<file path="src/rtl/sender_if.sv">
// Event-sender bus: event request/flags in, 4-phase ack in, dual-rail data out.
interface sender_if;
  logic go;
  logic Ch1;
  logic Ch2;
  logic Up;
  logic Down;
  logic ack;
  logic bit0;
  logic bit1;

  modport master (
    output go, Ch1, Ch2, Up, Down, ack,
    input  bit0, bit1
  );

  modport slave (
    input  go, Ch1, Ch2, Up, Down, ack,
    output bit0, bit1
  );
endinterface

</file>
<file path="src/rtl/sender.sv">
// Dual-rail event sender: latches {Ch1,Ch2,Up,Down} on a go rising edge and ships it
// MSB first, one bit per 4-phase return-to-zero handshake on ack.
module sender #(
  parameter int unsigned FRAME_BITS  = 4,
  parameter int unsigned SYNC_STAGES = 2
) (
  input logic     clk,
  input logic     reset,
  sender_if.slave bus
);

  localparam int unsigned CntW = (FRAME_BITS > 1) ? $clog2(FRAME_BITS) : 1;
  localparam logic [CntW-1:0] LastCnt = CntW'(FRAME_BITS - 1);

  typedef enum logic [1:0] {StIdle, StData, StRtz} state_e;

  state_e                  state_q, state_d;
  logic [SYNC_STAGES-1:0]  go_sync_q, ack_sync_q, vld_sync_q;
  logic                    go_prev_q, armed_q, armed_d;
  logic [CntW-1:0]         cnt_q, cnt_d;
  logic [FRAME_BITS-1:0]   frame_q, frame_d, frame_load, frame_next;
  logic                    bit0_q, bit0_d, bit1_q, bit1_d;
  logic                    go_s, ack_s, vld_s, start;
  logic [3:0]              flags;

  assign go_s  = go_sync_q[SYNC_STAGES-1];
  assign ack_s = ack_sync_q[SYNC_STAGES-1];
  // vld_s marks when go_s carries a real sample rather than the reset fill.
  assign vld_s = vld_sync_q[SYNC_STAGES-1];
  // armed_q requires a genuine low go after reset, so a go held high never starts a frame.
  assign start = armed_q & go_s & ~go_prev_q;
  assign flags = {bus.Ch1, bus.Ch2, bus.Up, bus.Down};

  // Flags land in the top frame bits; any extra low bits go out as logical 0.
  assign frame_load = FRAME_BITS'({flags, 32'd0} >> (36 - FRAME_BITS));
  assign frame_next = frame_q << (cnt_q + 1'b1);

  assign bus.bit0 = bit0_q;
  assign bus.bit1 = bit1_q;

  always_ff @(posedge clk or negedge reset) begin
    if (!reset) begin
      go_sync_q  <= '0;
      ack_sync_q <= '0;
      vld_sync_q <= '0;
      go_prev_q  <= 1'b0;
      armed_q    <= 1'b0;
      state_q    <= StIdle;
      cnt_q      <= '0;
      frame_q    <= '0;
      bit0_q     <= 1'b0;
      bit1_q     <= 1'b0;
    end else begin
      go_sync_q  <= (go_sync_q << 1) | SYNC_STAGES'(bus.go);
      ack_sync_q <= (ack_sync_q << 1) | SYNC_STAGES'(bus.ack);
      vld_sync_q <= (vld_sync_q << 1) | SYNC_STAGES'(1'b1);
      go_prev_q  <= go_s;
      armed_q    <= armed_d;
      state_q    <= state_d;
      cnt_q      <= cnt_d;
      frame_q    <= frame_d;
      bit0_q     <= bit0_d;
      bit1_q     <= bit1_d;
    end
  end

  always_comb begin
    state_d = state_q;
    cnt_d   = cnt_q;
    frame_d = frame_q;
    bit0_d  = bit0_q;
    bit1_d  = bit1_q;
    armed_d = armed_q | (vld_s & ~go_s);

    case (state_q)
      StIdle: begin
        if (start) begin
          frame_d = frame_load;
          cnt_d   = '0;
          if (flags != 4'd0) begin
            state_d = StData;
            bit1_d  = frame_load[FRAME_BITS-1];
            bit0_d  = ~frame_load[FRAME_BITS-1];
          end
        end
      end
      StData: begin
        if (ack_s) begin
          bit0_d  = 1'b0;
          bit1_d  = 1'b0;
          state_d = StRtz;
        end
      end
      StRtz: begin
        if (!ack_s) begin
          if (cnt_q == LastCnt) begin
            cnt_d   = '0;
            state_d = StIdle;
          end else begin
            cnt_d   = cnt_q + 1'b1;
            bit1_d  = frame_next[FRAME_BITS-1];
            bit0_d  = ~frame_next[FRAME_BITS-1];
            state_d = StData;
          end
        end
      end
      default: begin
        state_d = StIdle;
        bit0_d  = 1'b0;
        bit1_d  = 1'b0;
      end
    endcase
  end

endmodule

</file>
<file path="src/flat_wrapper.sv">
// flat-port wrapper written by rule: the top's interface ports become plain ports
module sender_flat 
#(
  parameter int unsigned FRAME_BITS  = 4,
  parameter int unsigned SYNC_STAGES = 2
)
  (clk, reset, bus_go, bus_Ch1, bus_Ch2, bus_Up, bus_Down, bus_ack, bus_bit0, bus_bit1);
  sender_if bus_i ();
  input logic clk;
  input logic reset;
  input wire logic [$bits(bus_i.go)-1:0] bus_go;
  input wire logic [$bits(bus_i.Ch1)-1:0] bus_Ch1;
  input wire logic [$bits(bus_i.Ch2)-1:0] bus_Ch2;
  input wire logic [$bits(bus_i.Up)-1:0] bus_Up;
  input wire logic [$bits(bus_i.Down)-1:0] bus_Down;
  input wire logic [$bits(bus_i.ack)-1:0] bus_ack;
  output wire logic [$bits(bus_i.bit0)-1:0] bus_bit0;
  output wire logic [$bits(bus_i.bit1)-1:0] bus_bit1;
  assign bus_i.go = bus_go;
  assign bus_i.Ch1 = bus_Ch1;
  assign bus_i.Ch2 = bus_Ch2;
  assign bus_i.Up = bus_Up;
  assign bus_i.Down = bus_Down;
  assign bus_i.ack = bus_ack;
  assign bus_bit0 = bus_i.bit0;
  assign bus_bit1 = bus_i.bit1;
  sender #(.FRAME_BITS(FRAME_BITS), .SYNC_STAGES(SYNC_STAGES)) u_core (.clk(clk), .reset(reset), .bus(bus_i));
endmodule
</file>
<file path="config.mk">
export PLATFORM = ihp-sg13g2
export DESIGN_NAME = sender_flat
export DESIGN_NICKNAME = d
export VERILOG_FILES = /design/src/rtl/sender_if.sv /design/src/rtl/sender.sv /design/src/flat_wrapper.sv
export SDC_FILE = /design/constraint.sdc
export NUM_CORES = 1
export LEC_CHECK = 0
export BUFFER_PORTS_ARGS = -buffer_cell sg13g2_buf_2
export CORE_AREA = 30 30 93 96
export DETAILED_ROUTE_END_ITERATION = 16
export DIE_AREA = 0 0 123 126
export GPL_ROUTABILITY_DRIVEN = 0
export PLACE_DENSITY_LB_ADDON = 0.2
export RECOVER_POWER = 100
export SYNTH_ARGS = -nofsm -noshare
export SYNTH_HDL_FRONTEND = slang
export SYNTH_SLANG_ARGS = --single-unit
</file>
<file path="constraint.sdc">
create_clock -name clk -period 2.35 [get_ports clk]
set_input_delay 0.1175 -clock clk [delete_from_list [all_inputs] [get_ports clk]]
set_output_delay 0.1175 -clock clk [all_outputs]
set_load 0.1 [all_outputs]
</file>
==> results.md, run 1 <==
- Drt first-iter violations: 26
- Top cells by area, synth: dfrbpq_1, mux2_1, nand3_1
- Worst EP required: ~2.4 ns
- Area leader, netlist: dfrbpq_1
- XOR/XNOR share of the synthesized area: 1.07%
- I/O pin cnt: 10
- Die Wd: roughly 120 um
- Main combinational cell family by area after synthesis: simple AND/OR/NAND/NOR gates
- Starting Density: 33.8%
- Tmin final: 1.01 ns
- First-pass DRT Iterations: 4
- RSZ-0062 raised after global routing: no
- Slew Viols, Final: 0
- Top cell type's share of synthesized area: 65.0%
- Top delay family on crit path: simple AND/OR/NAND/NOR gates
- Max-slew headroom: between 80% and 90%
- Syn Area/Cell: 22.2 um2
- Multi-input combinational cell area: 435 um2
- Clk slew on worst S/H paths: around 0.060 ns
- Commonest non-fill, non-tap cell in the layout: dfrbpq_1
- Status: finished, final reports clean
- DR vias: 504
- Tap cells: 0
- Layout cell share with drive strength beyond 1: between 10% and 20%
- Die area: 15500 um2
- Top routing layer in use: Metal4
- Max Freq: 994 MHz
- P&R area growth vs syn: 12.6%
- Gr usage total: 2.02%
- Type of the worst setup path: reg2reg
- Hold buffers post-CTS: 0
- Overall power: between 800 and 900 uW
- Clock Sinks: 18
- Worst path slowest cell: nor3_1
- CP Cell Sequence: nand3b_1 > nor3_1 > mux2_1
- Setup violations, final: 0
- Initial antenna violation count: 0
- Routed Wire Length: 2000 um
- CTS tree: done
- Root Buffer: buf_2
- Critical Path AT: about 1.1 ns
- Core footprint: 4010 um2
- Compound-gate portion of the synthesized area: 7.62%
- Number of global-route vias before repair: slightly above 500
- Most frequent cells in the layout: dfrbpq_1, buf_2, mux2_1, nand3_1, buf_1
- Worst setup SP type: flop
- Syn Nets: 69
- Layout Nets: 89
- H-tree depth: 2
- Post-synthesis simple-gate area fraction: between 15 and 20%
- Period utilization: between 40% and 50%
- # fillers: 258
- Worst-Margin Slew: between 0.4 and 0.5 ns
- Cts repair resizes: 0
- FF+latch area: 882 um2
- Placed wire-length estimate: 1530 um
- Final Core Density: 38.1%
- Warnings, synthesis: 1
- Worst-path maximum fanout: 4
- Largest net degree at the start of global routing: 9
- Die Ht: 126 um
- Vias per Instance: roughly 6.2
- Critical path buffer and inverter count: 0
- Setup TNS: 0 ns
- Yosys cell types: 22
- DR WL/cell: 24.6 um
- Routed wl Metal3: roughly 870 um
- Worst min-delay path category: in2reg
- Routed length on Metal4: about 43 um
- Ant diodes: 0
- Max_cap viols: 0
- Max-fanout violation count: 0
- DRC: 0
- Slowest stage delay, CP: about 0.32 ns
- PortBufs: 9
- Post-Route Skew: 0.00662 ns
- GR Overflow Total: 0
- Antenna Violating Nets Remaining: 0
- Critical Path End Type: flop
- Mux share of post-synthesis cell area: 8.02%
- Seq/Total Area, Yosys: 65.0%
- DRT Metal2 WL: 1080 um
- First-pass GRT wire length: 3240 um
- Worst vdd ir: 2.83 mV
- CTS buffer count: 5
- Mapped cell area: 1360 um2
- Hold Fails Final Rpt: 0
- Longest Clk Path Bufs: 2
- # rows: 17
- Post-CTS Setup Inserts: 0
- Skew-Pair Late Insertion Delay: roughly 0.19 ns
- Static Leak: 160 nW
- Cells after Synth: just over 60
- Post-synthesis register bit count: 18
- Power Dens Cells: 577 nW/um2
## Yosys cell counts (all sizes together)
cell type  instances
buf                1
or2                1
a21o               3
tiehi              1
and2               1
inv                3
nor3               2
nand3b             2
and3               1
nand3              6
nand2b             4
mux2               6
or4                1
a22oi              1
nand2              1
dfrbpq            18
nand4              1
a21oi              2
nor4               1
o21ai              4
xor2               1
## flip-flops by register name (all words and copies together) (netlist names)
name,cells
u_core.frame_q,4
u_core.vld_sync_q,2
u_core.ack_sync_q,2
u_core.bus.bit1,1
u_core.armed_q,1
u_core.bus.bit0,1
u_core.cnt_q,2
u_core.go_prev_q,1
u_core.state_q,2
u_core.go_sync_q,2
## report_power, final
group	total, mW	switching, mW	internal (mW)
clock	0.112	0.0669	0.0448
combinational	0.200	0.105	0.0946
sequential	0.571	0.0504	0.520
## cell type report
| cell class | instances | area share (%) |
|---|---|---|
| clock buffers | 5 | 2.97 |
| clock inverters | 2 | 0.713 |
| inverters | 3 | 1.07 |
| multi-input cells | 38 | 28.5 |
| flip-flops and latches | 18 | 57.7 |
| tie cells | 1 | 0.475 |
| repair buffers | 14 | 8.55 |
## per-layer routing
layer,up-vias,GRT usage (%)
Metal1,268,-
Metal2,223,5.35
Metal3,13,3.02
Metal4,0,0
Metal5,-,0
## worst paths after layout
kind / depth (start not counted) / slack (ns) / start / to
max in group asynchronous: 2 / 1.86 / reset / u_core.bus.bit1
hold / removal: 2 / 0.13 / bus_Up / u_core.frame_q[1]
setup reg to reg: 3 / 1.34 / u_core.go_sync_q[1] / u_core.frame_q[2]
hold reg to reg: 0 / 0.19 / u_core.vld_sync_q[0] / u_core.vld_sync_q[1]
setup / recovery: 3 / 1.34 / u_core.go_sync_q[1] / u_core.frame_q[2]
min in group asynchronous: 1 / 0.25 / reset / u_core.frame_q[1]
## metrics by stage
stage / hold slack (ns) / instance area, um2 / std cells / setup WS [ns]
after floorplan: 0.150 / 1360 / 61 / 1.52
after global placement: 0.185 / 1450 / 72 / 1.46
after detailed placement: 0.186 / 1450 / 72 / 1.43
after CTS: 0.00482 / 1510 / 79 / 1.42
after global routing: 0.120 / 1530 / 81 / 1.22
final: 0.131 / 1530 / 81 / 1.34
## cell families (layout without fill, tap and decap cells)
family	count (synthesis)	after routing
multiplexers	6	6
AO/OA/AOI/OAI	10	10
flip-flops	18	18
buffers and inverters	4	24
AND/OR/NAND/NOR	21	21
other	1	1
XOR/XNOR	1	1
Note: power is estimated with default switching activity, not from simulation.
==> inputs of run 2 (changes only) <==
- clock period: 2.35 -> 0.85 ns (I/O delays scaled with it)
==> run 2 against run 1 <==
  * The run now ends with setup timing unresolved
  * Global-route usage barely moved
  * Combinational power grew to 3.1 times the previous value
  * Clock power rose to 2.7 times the previous value
==> results.md, run 2 (synthesis results as in run 1) <==
- P&R area growth vs syn: 19.1%
- Drt first-iter violations: 18 (-31%)
- Clk slew on worst S/H paths: 0.06 ns (about the same)
- Die area: 15500 um2 (unchanged)
- Worst-Margin Slew: 0.216 ns (-0.207 ns)
- Failing checks: setup timing
- PnR worst setup slack: -0.0380 ns (-1.38 ns)
- Die Ht: 126 um (unchanged)
- DRT Metal2 WL: 1210 um (+11%)
- Critical Path AT: 0.97 ns (-0.11 ns)
- Post-Route Skew: 0.00484 ns (-0.00178 ns)
- Worst vdd ir: 5.64 mV (+100%)
- Ant diodes: 0 (unchanged)
- CTS buffer count: 5 (unchanged)
- WHS Path Cells: 2 (unchanged)
- Longest Clk Path Bufs: 2 (unchanged)
- Max-fanout violation count: 0 (unchanged)
- Core footprint: 4010 um2 (unchanged)
- DRC: 0 (unchanged)
- Worst-path maximum fanout: 4 (unchanged)
- Initial antenna violation count: 0 (unchanged)
- Dpl cell area: 1520 um2 (+4.6%)
- Root Buffer: buf_2
- DR WL/cell: 22.2 um (-9.9%)
- Number of flip-flops under the largest register name: 4 (unchanged)
- DR vias: 502 (-0.40%)
- Max_cap viols: 0 (unchanged)
- H-tree depth: 2 (unchanged)
- Most frequent cells in the layout: dfrbpq_1, buf_2, buf_1
- Number of global-route vias before repair: 542 (+4.8%)
- PortBufs: 9 (unchanged)
- Routed Wire Length: 2020 um (+1.2%)
- RSZ-0062 raised after global routing: yes
- Max-slew headroom: 91.4% (+8.2 points)
- Worst EP required: 0.93 ns (-1.49 ns)
- Layout Nets: 99 (+11%)
- R2R cell count: 4 (+1)
- Routed wl Metal3: 814 um (-6.2%)
- First-pass GRT wire length: 3180 um (-1.8%)
- Skew-Pair Late Insertion Delay: 0.19 ns (about the same)
- Overall power: 2.48 mW (+180%)
- Most flops, register: u_core.frame_q
- Post-route cell area: 1620 um2 (+5.8%)
- Worst min-delay path category: in2reg
- Commonest non-fill, non-tap cell in the layout: dfrbpq_1
- GR Overflow Total: 0 (unchanged)
- Largest net degree at the start of global routing: 9 (unchanged)
- Type of the worst setup path: reg2reg
- Starting Density: 33.8% (unchanged)
- Power Dens Cells: 1540 nW/um2 (+170%)
- Hold Fails Final Rpt: 0 (unchanged)
- Status: finished, violations left
- I/O pin cnt: 10 (unchanged)
- # fillers: 258 (unchanged)
- Period utilization: 104% (+62 points)
- # rows: 17 (unchanged)
- First-pass DRT Iterations: 3 (-1)
- CTS tree: done
- Tmin final: 0.888 ns (-0.118 ns)
- Placed wire-length estimate: 1570 um (+2.8%)
- Final Core Density: 40.3% (+2.2 points)
- Static Leak: 155 nW (-3.3%)
- Max Freq: 1130 MHz (+13%)
- Antenna Violating Nets Remaining: 0 (unchanged)
- Vias per Instance: 5.52 (-11%)
- Die Wd: 123 um (unchanged)
- Routed length on Metal4: 0 um (-100%)
- Clock Sinks: 18 (unchanged)
- Critical Path End Type: flop
- Gr usage total: 1.98% (-0.032 points)
- Setup violations, final: 4 (+4)
- Tap cells: 0 (unchanged)
- Slew Viols, Final: 0 (unchanged)
- Worst setup SP type: flop
- DP Worst Slack: -0.0287 ns (-1.46 ns)
- Layout cell share with drive strength beyond 1: 17.6% (+4.0 points)
[run 2: cell types whose count changed in the layout (fill, tap and decap cells not counted), sizes merged]
cell / before / now
buf: 17 / 27
[run 2: what timing repair did]
item                                    4_1_cts  5_1_grt
pin swaps                                     1        1
hold buffers                                  2        0
resized for setup                             1        1
hold endpoints to repair                      2        0
setup buffers                                 1        0
endpoints found under the setup margin        6        9
gates cloned                                  0        0
[run 2: routing by layer]
metal   vias to the layer above  global-route usage [%]  part of all wire (%)
Metal1                      289                       -                     -
Metal2                      213                    5.26                    60
Metal3                        0                    2.97                    40
Metal4                        0                       0                     0
Metal5                        -                       0                     0
[run 2: path summary, 6_finish.rpt]
kind	end	slack, ns	start
setup / recovery	u_core.frame_q[1]	-0.04	u_core.go_sync_q[1]
hold / removal	u_core.frame_q[0]	0.05	bus_Down
setup reg to reg	u_core.frame_q[1]	-0.04	u_core.go_sync_q[1]
hold reg to reg	u_core.ack_sync_q[1]	0.20	u_core.ack_sync_q[0]
max in group asynchronous	u_core.ack_sync_q[0]	0.47	reset
min in group asynchronous	u_core.frame_q[2]	0.09	reset
[run 2: critical path: stages, from the launching register on]
cell and delay, ns:
dfrbpq_1 0.19, nand3b_1 0.11, buf_2 0.11, nor3_2 0.17, mux2_1 0.21
[run 2: power breakdown]
part           switching (mW)  total, mW  internal (mW)
Clock                   0.178      0.302          0.124
Combinational           0.312      0.614          0.302
Sequential              0.129       1.57           1.44
[run 2: metrics by stage]
stage	cells	setup TNS [ns]	hold WS, ns
after floorplan	61	0	0.0747
after global placement	81	-0.0614	0.135
after detailed placement	81	-0.106	0.135
after CTS	91	-0.155	0.0386
after global routing	91	-0.612	0.0278
final	91	-0.141	0.0508
[run 2: area by class of cell]
cell class                      count  area, um2  share of cell area (%)
Clock buffer                        5       45.4                    2.81
Clock inverter                      2       10.9                   0.673
Inverter                            3       16.3                    1.01
Multi-Input combinational cell     38        446                    27.6
Sequential cell                    18        882                    54.5
Tie cell                            1       7.26                   0.449
Timing Repair Buffer               24        209                    12.9
==> inputs of run 3 (changes only) <==
- ABC_AREA: not set -> 1
- PLACE_DENSITY: not set -> 0.65
- PLACE_DENSITY_LB_ADDON: 0.2 -> not set
- SLEW_MARGIN: not set -> 10
==> run 3 against run 2 <==
  * The flow now finishes without violations
  * Sequential power fell by 4%
  * Total power grew 0.65%
  * Critical path depth unchanged
==> results.md, run 3 <==
- Sw frac: 28.4% (+3.5 points)
- Status: finished, final reports clean
- Die Ht: 126 um (unchanged)
- Post-synthesis register bit count: 18 (unchanged)
- Drt first-iter violations: 25 (+7)
- P_sw: 710 uW (+15%)
- Die Wd: 123 um (unchanged)
- Post-Route Skew: 0.00276 ns (-0.00208 ns)
- Post-synth top cells: nand2_1, dfrbpq_1, inv_1
- First-pass DRT Iterations: 2 (-1)
- Number of global-route vias before repair: 641 (+18%)
- Initial antenna violation count: 0 (unchanged)
- Clk slew on worst S/H paths: 0.05 ns (about the same)
- Max Freq: 1210 MHz (+7.1%)
- Yosys cell types: 17 (-23%)
- Worst-Margin Slew: 0.217 ns (+0.00123 ns)
- WHS Path Cells: 3 (+1)
- Worst setup SP type: flop
- Seq/Total Area, Yosys: 59.5% (-5.5 points)
- Worst flop-to-flop path startpoint: u_core.go_prev_q
- Core footprint: 4010 um2 (unchanged)
- Starting Density: 37.0% (+3.1 points)
- Comb pwr share: 27.6% (+2.9 points)
- Syn Area/Cell: 16.1 um2 (-28%)
- Worst EP required: 0.92 ns (about the same)
- Clock power share: 12.0% (-0.2 points)
- Gr usage total: 2.25% (+0.26 points)
- Top cells by area, synth: dfrbpq_1, nand2_1, inv_1
- First-pass GRT wire length: 3650 um (+15%)
- Hold Fails Final Rpt: 0 (unchanged)
- Period utilization: 97.6% (-6.9 points)
- DR WL/cell: 19.8 um (-11%)
- CTS buffer count: 5 (unchanged)
- Cells after Synth: 92 (+51%)
- Layout cell share with drive strength beyond 1: 25.2% (+7.6 points)
- Placed wire-length estimate: 1830 um (+16%)
- Routed Wire Length: 2280 um (+13%)
- Mapped cell area: 1480 um2 (+9.2%)
- Dpl cell area: 1600 um2 (+5.5%)
- WHS: 0.0478 ns (-0.00302 ns)
- Max-slew headroom: 91.3% (about the same)
- Setup violations, final: 0 (-4)
- PortBufs: 9 (unchanged)
- Layout Nets: 123 (+24%)
- Tmin final: 0.829 ns (-0.0588 ns)
- Post-CTS Setup Inserts: 0 (-1)
- Worst Hold Launch: bus_Ch2
- Largest net degree at the start of global routing: 9 (unchanged)
- # fillers: 250 (-3.1%)
- Area leader, netlist: dfrbpq_1
- GR Overflow Total: 0 (unchanged)
- Root Buffer: buf_2
- Type of the worst setup path: reg2reg
- DRC: 0 (unchanged)
- Post-route cell area: 1710 um2 (+5.8%)
- Worst min-delay path category: in2reg
- Worst-path maximum fanout: 7 (+3)
- Most frequent cells in the layout: nand2_1, dfrbpq_1, buf_2
- CTS tree: done
- Flop2flop setup slack: 0.02 ns (+0.06 ns)
- Most instantiated library cell after synthesis: nand2_1
- Most flops, register: u_core.frame_q
- R2R cell count: 4 (unchanged)
- Longest Clk Path Bufs: 2 (unchanged)
- H-tree depth: 2 (unchanged)
- Main flop type after synthesis: dfrbpq_1
- I/O pin cnt: 10 (unchanged)
- Int Power: 1.79 mW (-4.0%)
- Worst vdd ir: 12.5 mV (+120%)
- Static Leak: 150 nW (-3.0%)
- # rows: 17 (unchanged)
- Max_cap viols: 0 (unchanged)
- Max-fanout violation count: 0 (unchanged)
- Reg2reg end: u_core.frame_q[0]
- Number of flip-flops under the largest register name: 4 (unchanged)
- Vias per Instance: 5.41 (-2.0%)
- RSZ-0062 raised after global routing: yes
- Clock Sinks: 18 (unchanged)
- Skew-Pair Late Insertion Delay: 0.19 ns (about the same)
- Antenna Violating Nets Remaining: 0 (unchanged)
- Seq pwr share: 60.4% (-2.7 points)
- Critical Path End Type: flop
- Top cell type's share of synthesized area: 59.5% (-5.5 points)
- P&R area growth vs syn: 15.4%
- Slew Viols, Final: 0 (unchanged)
- Syn Nets: 100 (+45%)
- Power Dens Cells: 1460 nW/um2 (-4.9%)
- Critical Path AT: 0.90 ns (-0.07 ns)
- Warnings, synthesis: 1 (unchanged)
- Commonest non-fill, non-tap cell in the layout: nand2_1
- Ant diodes: 0 (unchanged)
- Die area: 15500 um2 (unchanged)
- Tap cells: 0 (unchanged)
- DR vias: 622 (+24%)
- Hold Path End: u_core.frame_q[2]
[run 3: cell types whose count changed after synthesis, sizes merged, moves of 2 or more]
cell and delta:
nand2 +27, inv +10, nor2 +8, mux2 -5, nand2b -3, a21o -2, nand3b -2, nor2b +2
nor3 +2, o21ai +2
[run 3: critical path, stage by stage (launching register included)]
cell and delay [ns]:
dfrbpq_1 0.18, inv_2 0.02, nand3_1 0.13, nand2b_2 0.21, mux2_1 0.16
[run 3: logic make-up (layout without fill, tap and decap cells)]
| logic type | count (synthesis) | in the layout | share of synthesized area (%) |
|---|---|---|---|
| AND/OR/NAND/NOR | 49 | 49 | 27.3 |
| flip-flops | 18 | 18 | 59.5 |
| buffers and inverters | 13 | 36 | 5.14 |
| AO/OA/AOI/OAI | 10 | 10 | 6.36 |
| other | 1 | 1 | 0.490 |
| multiplexers | 1 | 1 | 1.22 |
[run 3: what timing repair did]
item | CTS | global route
hold buffers | 2 | 0
endpoints found under the setup margin | 2 | 10
resized for setup | 2 | 5
pin swaps | 1 | 2
hold endpoints to repair | 2 | 0
[run 3: final cells by class]
class	count	area (um2)	area share, %
clock buffer	5	45.4	2.65
inverter	13	76.2	4.45
tie	1	7.26	0.424
sequential	18	887	51.9
timing repair buffer	16	149	8.70
clock inverter	2	10.9	0.636
multi-input combinational	60	535	31.3
[run 3: worst max path at each step]
stage                 startpoint                end  slack (ns)
6_report        u_core.go_prev_q  u_core.frame_q[0]        0.02
5_1_grt        u_core.state_q[0]    u_core.bus.bit1       -0.04
4_1_cts        u_core.state_q[1]    u_core.bus.bit1        0.02
3_5_place_dp   u_core.state_q[0]    u_core.bus.bit1       -0.04
3_3_place_gp   u_core.state_q[0]    u_core.bus.bit0        0.01
2_1_floorplan  u_core.state_q[0]    u_core.bus.bit0        0.08
[run 3: per-layer routing]
| layer | share of wire, % | GRT usage [%] | routed length [um] | vias to the layer above |
|---|---|---|---|---|
| Metal1 | - | - | - | 349 |
| Metal2 | 48 | 5.05 | 1090 | 266 |
| Metal3 | 51 | 4.05 | 1150 | 7 |
| Metal4 | 1.7 | 0 | 38 | 0 |
| Metal5 | 0 | 0 | 0 | - |
[run 3: per-stage QoR]
stage / setup TNS [ns] / cells / util (%) / total power, mW / setup slack [ns]
floorplan: 0 / 92 / - / 2.01 / 0.0783
global placement: 0 / 106 / 40.0 / 2.16 / 0.00958
detailed placement: -0.0707 / 106 / 40.0 / 2.18 / -0.0381
CTS: 0 / 115 / 42.4 / 2.50 / 0.0192
global route: -0.193 / 115 / 42.7 / 2.63 / -0.0445
finish: 0 / 115 / 42.7 / 2.50 / 0.0208
[run 3: power by group through the flow]
stage                     logic [mW]  clock network, mW  registers, mW
after floorplan                0.391                  0           1.62
after CTS                      0.682              0.317           1.50
final                          0.689              0.301           1.51
after global placement         0.646                  0           1.51
after global routing           0.760              0.345           1.52
after detailed placement       0.663                  0           1.51
